$ cat config.mk
export PLATFORM = asap7
export DESIGN_NAME = imem_loader
export DESIGN_NICKNAME = d
export VERILOG_FILES = /design/src/rtl/imem_loader.sv
export SDC_FILE = /design/constraint.sdc
export NUM_CORES = 1
export LEC_CHECK = 0
export ABC_AREA = 1
export BUFFER_PORTS_ARGS = -buffer_cell BUFx4_ASAP7_75t_R
export CAP_MARGIN = 5
export CORE_ASPECT_RATIO = 1.2
export CORE_MARGIN = 1
export CORE_UTILIZATION = 40
export CORNER = BC
export CTS_CLUSTER_SIZE = 10
export DETAILED_ROUTE_END_ITERATION = 8
export GPL_TIMING_DRIVEN = 0
export PLACE_DENSITY = 0.58
export REMOVE_ABC_BUFFERS = 1
export SETUP_SLACK_MARGIN = 50.0
export SYNTH_ARGS = -nofsm -noshare
export SYNTH_HDL_FRONTEND = slang
export SYNTH_SLANG_ARGS = --single-unit
$ cat constraint.sdc
# times in ps, capacitances in fF
create_clock -name clk -period 785 [get_ports clk]
set_clock_uncertainty 10 [all_clocks]
set_input_delay 117.75 -clock clk [delete_from_list [all_inputs] [get_ports clk]]
set_output_delay 117.75 -clock clk [all_outputs]
set_load 2 [all_outputs]
$ cat src/rtl/imem_loader.sv
// Instruction-memory loader: takes a length-prefixed, XOR-checksummed byte stream,
// writes big-endian 32-bit words to consecutive addresses, and holds the CPU in reset until a load succeeds.
module imem_loader #(
  parameter int ADDR_WIDTH = 8
) (
  input  logic                  clk,
  input  logic                  reset,
  input  logic                  start,
  input  logic [7:0]            in_data,
  input  logic                  in_valid,
  output logic                  in_ready,
  output logic                  imem_we,
  output logic [31:0]           imem_addr,
  output logic [31:0]           imem_wdata,
  output logic                  cpu_reset,
  output logic                  busy,
  output logic                  done,
  output logic                  error,
  output logic [ADDR_WIDTH:0]   words_loaded
);

  localparam int          CW       = ADDR_WIDTH + 1;
  localparam logic [16:0] CAPACITY = 17'(2 ** ADDR_WIDTH);

  typedef enum logic [2:0] {IDLE, LEN_HI, LEN_LO, DATA, CHECK, DONE, ERR} state_t;

  state_t          state, state_next;
  logic [7:0]      len_hi;
  logic [15:0]     len;
  logic [1:0]      byte_cnt;
  logic [CW-1:0]   word_idx;
  logic [7:0]      csum;
  logic [23:0]     word;

  logic            xfer;
  logic            idle_like;
  logic [15:0]     len_in;
  logic            last_word;

  assign xfer      = in_valid && in_ready;
  assign idle_like = (state == IDLE) || (state == DONE) || (state == ERR);
  assign len_in    = {len_hi, in_data};
  // word_idx still holds the index of the word being completed
  assign last_word = (17'(word_idx) + 17'd1) == 17'(len);

  always_ff @(posedge clk or posedge reset) begin
    if (reset) state <= IDLE;
    else       state <= state_next;
  end

  // NOTE: every output of this block gets a default first, so no path can infer a latch.
  always_comb begin
    state_next = state;
    in_ready   = 1'b0;
    busy       = 1'b0;
    done       = 1'b0;
    error      = 1'b0;
    cpu_reset  = 1'b1;
    case (state)
      IDLE: begin
        if (start) state_next = LEN_HI;
      end
      LEN_HI: begin
        in_ready = 1'b1;
        busy     = 1'b1;
        if (xfer) state_next = LEN_LO;
      end
      LEN_LO: begin
        in_ready = 1'b1;
        busy     = 1'b1;
        if (xfer) begin
          if ({1'b0, len_in} > CAPACITY) state_next = ERR;
          else if (len_in == 16'd0)      state_next = CHECK;
          else                           state_next = DATA;
        end
      end
      DATA: begin
        in_ready = 1'b1;
        busy     = 1'b1;
        if (xfer && byte_cnt == 2'd3 && last_word) state_next = CHECK;
      end
      CHECK: begin
        in_ready = 1'b1;
        busy     = 1'b1;
        if (xfer) state_next = (in_data == csum) ? DONE : ERR;
      end
      DONE: begin
        done      = 1'b1;
        cpu_reset = 1'b0;
        if (start) state_next = LEN_HI;
      end
      ERR: begin
        error = 1'b1;
        if (start) state_next = LEN_HI;
      end
      default: state_next = IDLE;
    endcase
  end

  // NOTE: sequential state uses non-blocking assignments so all registers update from pre-edge values.
  always_ff @(posedge clk or posedge reset) begin
    if (reset) begin
      imem_we      <= 1'b0;
      imem_addr    <= '0;
      imem_wdata   <= '0;
      words_loaded <= '0;
      len_hi       <= '0;
      len          <= '0;
      byte_cnt     <= '0;
      word_idx     <= '0;
      csum         <= '0;
      word         <= '0;
    end else begin
      imem_we <= 1'b0;

      if (idle_like && start) begin
        words_loaded <= '0;
        byte_cnt     <= '0;
        word_idx     <= '0;
        csum         <= '0;
      end

      if (xfer && state != CHECK) csum <= csum ^ in_data;
      if (xfer && state == LEN_HI) len_hi <= in_data;
      if (xfer && state == LEN_LO) len    <= len_in;

      if (xfer && state == DATA) begin
        word     <= {word[15:0], in_data};
        byte_cnt <= byte_cnt + 2'd1;
        if (byte_cnt == 2'd3) begin
          imem_we      <= 1'b1;
          imem_addr    <= 32'(word_idx) << 2;
          imem_wdata   <= {word, in_data};
          word_idx     <= word_idx + 1'b1;
          words_loaded <= words_loaded + 1'b1;
        end
      end
    end
  end

endmodule

Word-level counts from Yosys, hierarchy flattened
Index checks and enable logic that the tools add are counted.

cells by class
  div/mod/pow operators = 0
  multiply operators = 0
  bitwise operators = 1
  shift operators = 0
  add/subtract/negate cells = 4
  order comparisons = 1
  reductions and logical operators = 18
  equal/unequal tests = 15
  muxes and demuxes = 25

operator list
  operator                                                                count
  9-bit 2-to-1 mux                                                        6
  3-bit 2-to-1 mux                                                        7
  9-bit by 1-bit adder with 9-bit output (second input constant)          2
  10-bit by 16-bit == test with 1-bit output                              1
  16-bit by 9-bit > comparator with 1-bit output (second input constant)  1
  16-bit logical NOT                                                      1
  8-bit 2-to-1 mux                                                        2
  3-bit one-hot mux with 5 select lines                                   1
  9-bit by 1-bit adder with 10-bit output (second input constant)         1
  3-bit == test (second input constant)                                   3
  8-bit == test                                                           1
  1-bit logical AND                                                       8
  2-bit inequality test (second input constant)                           4
  8-bit XOR                                                               1
  3-bit by 2-bit == test with 1-bit output (second input constant)        2
  1-bit 2-to-1 mux                                                        6
  2-bit 2-to-1 mux                                                        3
  5-bit AND reduction                                                     1
  2-bit nonzero test                                                      2
  4-bit OR reduction                                                      1
  3-bit by 1-bit == test with 1-bit output (second input constant)        1
  3-bit logical NOT                                                       1
  3-bit inequality test (second input constant)                           1
  3-bit OR reduction                                                      1
  5 further kinds                                                         6

word-level totals
  bits in latches = 0
  flip-flop bits (word level) = 121
  RAM bits = 0
  memories = 0
  input port bits = 12
  ROM bits = 0
  output and inout port bits = 79

Longest topological paths before layout
Gate-level depths: netlist of the first run.

  word-level depth = 8
  mapped depth = 12
  mapped depth without buffers = 12

Worst setup path after synthesis of the first run
OpenSTA, ideal clock, no wires.

  path type = register -> output
  start point = register state[1]
  end point = output in_ready
  setup slack = 499.6 ps
  stages on the path, launching flop included = 7
  data arrival time = 157.7 ps
  cell sequence = DFFASRHQNx1 > INVx3 > NAND2x2 > NOR2x1 > NOR2x1 > NAND2x1 > BUFx2

between the ends
  word-level cells in the longest chain between the ends = 3

ends and longest elaborated chain
  what                                                              line  RTL
  start, declared                                                   27    state_t state, state_next;
  start signal, assigned                                            48    else state <= state_next;
  3-bit by 1-bit == test with 1-bit output (tied with other cells)  -
  4-bit OR reduction (no source line) (*)                           -
  1-bit 2-to-1 mux (*)                                              -
  end, declared                                                     11    output logic in_ready,

Every way passes the cells marked *; elsewhere a longest branch is shown, timed or not.

Final worst setup path of the first run
  start point = register state[1]
  end point = output busy

between the ends
  word-level cells in the longest chain between the ends = 3

ends and longest elaborated chain
  what                                                              line  RTL
  3-bit by 1-bit == test with 1-bit output (tied with other cells)  59    case (state)
  4-bit OR reduction (no source line) (*)                           -
  1-bit 2-to-1 mux (*)                                              59
  end, declared                                                     16    output logic busy,

Marks and branches as above.

==> metrics.csv, run 1 <==
stage,metric,value,unit
routing,drt_iter0_markers,140,
cts,cts_resized,0,
logic_synthesis,synth_top_area_share,49.78,%
timing,worst_pin_slew,178.9,ps
routing,totalWireLength,1.637,mm
layout,fill_cells,1211,
timing,rsz0062_at_grt,false,
timing,hold_violations,0,
logic_synthesis,synth-main-ff-cell,DFFASRHQNx1,
routing,vias,5820,
grt,grt_start_max_net_pins,60,
timing,tns,0,ps
setup_path,r2r_slack,467,ps
grt,grt_pass1_vias,5626,
layout,final_core_util,49.44,%
timing,slew_headroom,44.11,%
setup_path,end_kind,primary output,
routing,drt-wirelength-per-cell,1.686,microns
logic_synthesis,synth_area_leaders,"DFFASRHQNx1, NOR2x1, AO21x1, NAND2x1, INVx1",
power,vdd_drop_max,2213,uV
power,p_leak,56.24,nW
cts,cts_setup_buffers,0,
logic_synthesis,netlist_instances,651,
floorplan,initial_utilization,40.47,%
setup_path,max_stage_delay,61,ps
logic_synthesis,yosysMostFrequentCell,DFFASRHQNx1,
floorplan,dieArea,295.3,sq um
setup_path,cpMostUsedCell,NOR2x1,
floorplan,die_width,15.86,microns
power,powerDensity,8806,nW/um^2
cts,cts_buffers,17,
cts,cts_tree,done,
placement,placed_cell_area,106.9,sq um
setup_path,worstPathArrival,237,ps
floorplan,fp-row-count,61,
floorplan,core,227.7,sq um
logic_synthesis,syn-cell-area,92.15,sq um
logic_synthesis,async_reset_ff_share,100.0,%
routing,viasPerCell,5.994,
layout,syn_to_final_growth,22.15,%
grt,top_usage_layer,M2,
routing,firstDrtPassIters,4,
layout,nets,848,
grt,use_m3,14.60,%
logic_synthesis,syn_area_per_cell,0.1415,sq um
logic_synthesis,ys_top_cells_by_count,"DFFASRHQNx1, INVx1, NOR2x1",
grt,grt.overflow.total,0,
timing,drv_slew,0,
flow_run,cap_violations,0,
routing,drtAntennaViolNets,0,
layout,regArea,45.87,sq um
timing,max_freq,2744,MHz
logic_synthesis,yosys_register_bits,121,
setup_path,startpoint_type,register,
placement,io_buffers,67,
floorplan,ios,91,
logic_synthesis,seq_area_frac_synth,49.78,%
setup_path,crit_path_max_fanout,5,
cts,path_clk_slew,12,ps
cts,clock-sinks,121,
timing,period_minus_slack,364.5,ps
logic_synthesis,synth_warnings,1,
layout,drive_gt1_share,20.73,%
timing,finalCritPeriodShare,46.43,%
cts,clk_latency,61,ps
setup_path,crit_slowest_cell,DFFASRHQNx1,
timing,setup_viol,0,
logic_synthesis,netlist.top_cell.by_area,DFFASRHQNx1,
run_status,status,finished clean,
setup_path,path_cells,INVx3 -> NAND2x2 -> NOR2x1 -> NOR2x1 -> NAND2x1 -> BUFx4,
layout,multi_input_area,37.67,sq um
logic_synthesis,post_synth_num_cell_types,38,
cts,ctsLongestPathBuffers,2,
cts,ctsHtreeMaxLevel,4,
min_path,hold_path_class,reg2reg,
cts,cts-root-buf,BUFx4,
setup_path,crit_required,657,ps
cts,cts_hold_buf,0,
grt,grt.total_usage,7.033,%
grt,gr-usage-m4,1.863,%
layout,antenna_cells,0,
placement,dp.final_hpwl,1.204,mm
grt,grt_pass1_wl,2.679,mm
layout,fin_area,112.6,sq um
floorplan,die-height,18.63,microns
routing,post-route-drc-count,0,
grt,globalRoutem2Util,15.28,%
placement,gp_congestion,0.5443,
setup_path,crit_type,reg2out,
worst max-delay path: cells and delay by family (launching register included):
kind          cells  cell delay, ps
buf+inv           2              44
simple gates      4              68
flops             1              61
cell usage in the layout (no fill, tap or decap), drive strengths merged:
| cell | synthesis | layout |
|---|---|---|
| DFFASRHQN | 121 | 121 |
| TIEHI | 1 | 121 |
| INV | 110 | 118 |
| NOR2 | 99 | 99 |
| BUF | 48 | 95 |
| AO21 | 76 | 76 |
| NAND2 | 64 | 64 |
| OA21 | 24 | 24 |
| TIELO | 1 | 23 |
| OAI21 | 22 | 22 |
| AO32 | 15 | 15 |
| XOR2 | 13 | 13 |
| XNOR2 | 11 | 11 |
| AOI21 | 9 | 9 |
| AND3 | 8 | 8 |
| NAND3 | 7 | 7 |
| AND2 | 6 | 6 |
| AND4 | 3 | 3 |
| OAI22 | 3 | 3 |
| NOR3 | 2 | 2 |
| OR4 | 2 | 2 |
| OR2 | 1 | 1 |
| AOI22 | 1 | 1 |
| OA211 | 1 | 1 |
| AND5 | 1 | 1 |
| OR3 | 1 | 1 |
| OR5 | 1 | 1 |
| CKINVDC | 0 | 1 |
worst paths after layout:
path / to / from / cells after the start
worst max-delay path: busy / state[1]$_DFFE_PP0P_ / 6
worst min-delay path: len[15]$_DFFE_PP0P_ / len_hi[7]$_DFFE_PP0P_ / 1
worst max register to register: imem_wdata[12]$_DFFE_PP0P_ / state[2]$_DFFE_PP0P_ / 7
worst min register to register: len[15]$_DFFE_PP0P_ / len_hi[7]$_DFFE_PP0P_ / 1
max in group asynchronous: byte_cnt[1]$_DFFE_PP0P_ / reset / 4
min in group asynchronous: imem_wdata[31]$_DFFE_PP0P_ / reset / 2
logic make-up after synthesis:
| family | share of synthesized area (%) |
|---|---|
| flip-flops | 49.78 |
| other | 0.09494 |
| XOR/XNOR | 4.225 |
| AND/OR/NAND/NOR | 20.14 |
| AO/OA/AOI/OAI | 16.46 |
| buffers and inverters | 9.304 |
power breakdown:
part	internal [mW]	total [mW]	leakage, nW	switching, mW
sequential	0.291	0.355	13.2	0.0638
clock	0.169	0.276	5.01	0.107
combinational	0.176	0.360	38.1	0.184
through the flow:
step / setup WS (ps) / instances / power (mW) / hold slack [ps]
after global placement: 148.4 / 934 / 0.7180 / 29.72
final: 420.5 / 971 / 0.9912 / 28.36
after detailed placement: 424.9 / 939 / 0.7197 / 30.30
after floorplan: 234.1 / 745 / 0.6523 / 28.14
after global routing: 411.8 / 971 / 1.026 / 30.46
after CTS: 420.0 / 971 / 0.9984 / 29.05
layout make-up:
cell class | count | area share [%]
multi-input cells | 370 | 33.47
well taps | 122 | 3.161
repair buffers | 72 | 7.500
inverters | 110 | 4.508
clock inverters | 9 | 0.9715
flip-flops and latches | 121 | 40.75
tie cells | 144 | 5.596
clock buffers | 23 | 4.041
layer usage:
layer	part of all wire, %	wire (microns)
M7	0	0
M6	0	0
M5	4.5	73
M2	38	629
M3	52	845
M4	5.4	89
sequential cells by signal, summed over array words and instances (netlist names):
name and count:
csum 8, word 24, word_idx 9, imem_wdata 32
imem_we 1, byte_cnt 2, len 16, words_loaded 9
len_hi 8, state 3, imem_addr 9
(Power assumes the default switching activity.)
==> run 2: changes to the inputs <==
PLACE_DENSITY = 0.61   (was 0.58)
clock period = 290 ps   (was 785 ps; I/O delays follow)
==> run 2 against run 1 <==
  * Setup slack lost 370 ps
  * Sequential power grew to 2.7 times the previous value
  * Via count grew 5.1%
  * Combinational power grew to 3.2 times the previous value
  * Global-route usage grew 0.12 points
  * Cell area grew 7.2%
  * Register-to-register slack lost 420 ps
  * Highest routed layer unchanged
==> metrics.csv, run 2 (synthesized netlist as in run 1, its figures left out) <==
stage,metric,value,unit,change
cts,cts_tree,done,,
grt,grt.overflow.total,0,,unchanged
layout,nets,915,,+7.9%
floorplan,initial_utilization,40.47,%,unchanged
power,combPwrFrac,40.8,%,+4.5 points
layout,top_regs,"imem_wdata x32, word x24, len x16",,
timing,slew_headroom,66.99,%,+23 points
flow_run,cap_violations,0,,unchanged
layout,largest-register,imem_wdata,,
grt,grt_pass1_wl,2.687,mm,+0.30%
timing,max_freq,4103,MHz,
timing,period_minus_slack,243.7,ps,
power,vdd_drop_max,7064,uV,+220%
setup_path,crit_path_max_fanout,3,,-2
grt,grt_start_max_net_pins,47,,-22%
timing,rsz0062_at_grt,true,,
floorplan,core,227.7,sq um,unchanged
routing,drt_iter0_markers,152,,+8.6%
power,p_int,1.825,mW,+190%
setup_path,end_kind,primary output,,
timing,setup_viol,0,,unchanged
placement,io_buffers,67,,unchanged
floorplan,die-height,18.63,microns,unchanged
layout,fin_cells,1038,,+6.9%
power,pwr-share-seq,33.3,%,-2.5 points
timing,drv_slew,0,,unchanged
grt,grt_pass1_vias,5636,,+0.18%
timing,timing.final.ws_setup,46.30,ps,-374.2 ps
min_path,min_from,in_data[1],,
cts,cts_buffers,17,,unchanged
routing,m2_length,647,microns,+2.9%
routing,vias,6118,,+5.1%
power,switching_power,1.030,mW,+190%
setup_path,crit_type,reg2out,,
floorplan,dieArea,295.3,sq um,unchanged
cts,clk_latency,62,ps,about the same
placement,dp.final_hpwl,1.190,mm,-1.2%
power,p_leak,65.90,nW,+17%
cts,clock-sinks,121,,unchanged
layout,drive_gt1_share,29.15,%,+8.4 points
routing,post-route-drc-count,0,,unchanged
placement,gp_congestion,0.5312,,-2.4%
routing,wl_m4,118,microns,+33%
power,finalPower,2.855,mW,+190%
cts,path_clk_slew,11,ps,about the same
layout,layout_common_cells,"DFFASRHQNx1, TIEHIx1, INVx1",,
min_path,hold_path_class,in2reg,,
placement,preCtsSetupSlack,-4.084,ps,-429.0 ps
power,powerDensity,23660,nW/um^2,+170%
floorplan,fp-row-count,61,,unchanged
timing,hold_violations,0,,unchanged
run_status,status,finished clean,,
floorplan,ios,91,,unchanged
routing,totalWireLength,1.731,mm,+5.7%
timing,worst_pin_slew,105.6,ps,-73.23 ps
cts,cts-root-buf,BUFx4,,
layout,syn_to_final_growth,31.00,%,
routing,viasPerCell,5.894,,-1.7%
routing,firstDrtPassIters,3,,-1
setup_path,startpoint_type,register,,
layout,antenna_cells,0,,unchanged
placement,dp_cells,939,,unchanged
floorplan,die_width,15.86,microns,unchanged
timing,finalCritPeriodShare,84.03,%,
cts,ctsLongestPathBuffers,2,,unchanged
grt,grt.total_usage,7.156,%,+0.12 points
cts,ctsHtreeMaxLevel,4,,unchanged
setup_path,worstPathArrival,190,ps,-47 ps
routing,drtAntennaViolNets,0,,unchanged
setup_path,startpoint,state[1]$_DFFE_PP0P_,,
setup_path,crit_required,237,ps,-421 ps
power,p_sw_share,36.07,%,+0.29 points
power,clkPwrFrac,25.9,%,-2.0 points
routing,drt-wirelength-per-cell,1.668,microns,-1.1%
routing,highest_layer,M5,,
timing,tns,0,ps,unchanged
routing,wl_m3,908,microns,+7.5%
layout,largest_register_ff_count,32,,unchanged
setup_path,r2r_start,state[1]$_DFFE_PP0P_,,
run 2: power groups by stage:
stage / combinational (mW) / sequential (mW) / clock, mW
floorplan: 0.806 / 0.959 / 0
global placement: 0.969 / 0.977 / 0
detailed placement: 0.974 / 0.974 / 0
CTS: 1.09 / 0.950 / 0.750
global route: 1.22 / 0.964 / 0.772
finish: 1.16 / 0.952 / 0.740
run 2: per-layer routing:
layer / global-route usage [%] / vias to the layer above
M7: 0 / -
M6: 0 / 0
M5: 2.121 / 0
M4: 2.375 / 71
M3: 14.94 / 220
M2: 15.62 / 3448
M1: - / 2379
run 2: path summary, 6_finish.rpt:
kind / end / slack [ps] / cells after the start
setup / recovery: in_ready / 46 / 6
hold / removal: word[1]$_DFFE_PP0P_ / 6 / 3
setup reg to reg: word[9]$_DFFE_PP0P_ / 50 / 9
hold reg to reg: len[11]$_DFFE_PP0P_ / 28 / 1
max in group asynchronous: csum[3]$_DFFE_PP0P_ / 161 / 6
min in group asynchronous: imem_wdata[31]$_DFFE_PP0P_ / 11 / 4
run 2: worst max-delay path: stages (launching register included):
cell	delay, ps
DFFASRHQNx1	50
INVx3	12
BUFx6f	15
NOR3x2	12
NOR2x2	12
NAND2x2	12
BUFx4f	14
run 2: area by class of cell:
| cell class | instances | area, sq um |
|---|---|---|
| well taps | 122 | 3.558 |
| tie cells | 144 | 6.299 |
| fillers | 1196 | 107.0 |
| repair buffers | 138 | 14.78 |
| clock buffers | 22 | 4.418 |
| clock inverters | 10 | 1.356 |
| flip-flops and latches | 121 | 45.87 |
| multi-input cells | 371 | 39.26 |
| inverters | 110 | 5.161 |
run 2: timing repair:
action | CTS | global route
setup endpoints to repair | 94 | 60
setup buffers | 31 | 23
cloned | 1 | 2
hold endpoints to repair | 54 | 2
pin swaps | 9 | 31
hold buffers | 9 | 1
gates resized for setup | 14 | 28
run 2: through the flow:
stage / utilization [%] / area, sq um / hold slack [ps]
after floorplan: - / 94.83 / 28.14
after CTS: 51.36 / 116.9 / 2.579
after global placement: 46.22 / 105.2 / 29.39
final: 53.02 / 120.7 / 6.210
after detailed placement: 46.96 / 106.9 / 29.41
after global routing: 53.02 / 120.7 / 3.138
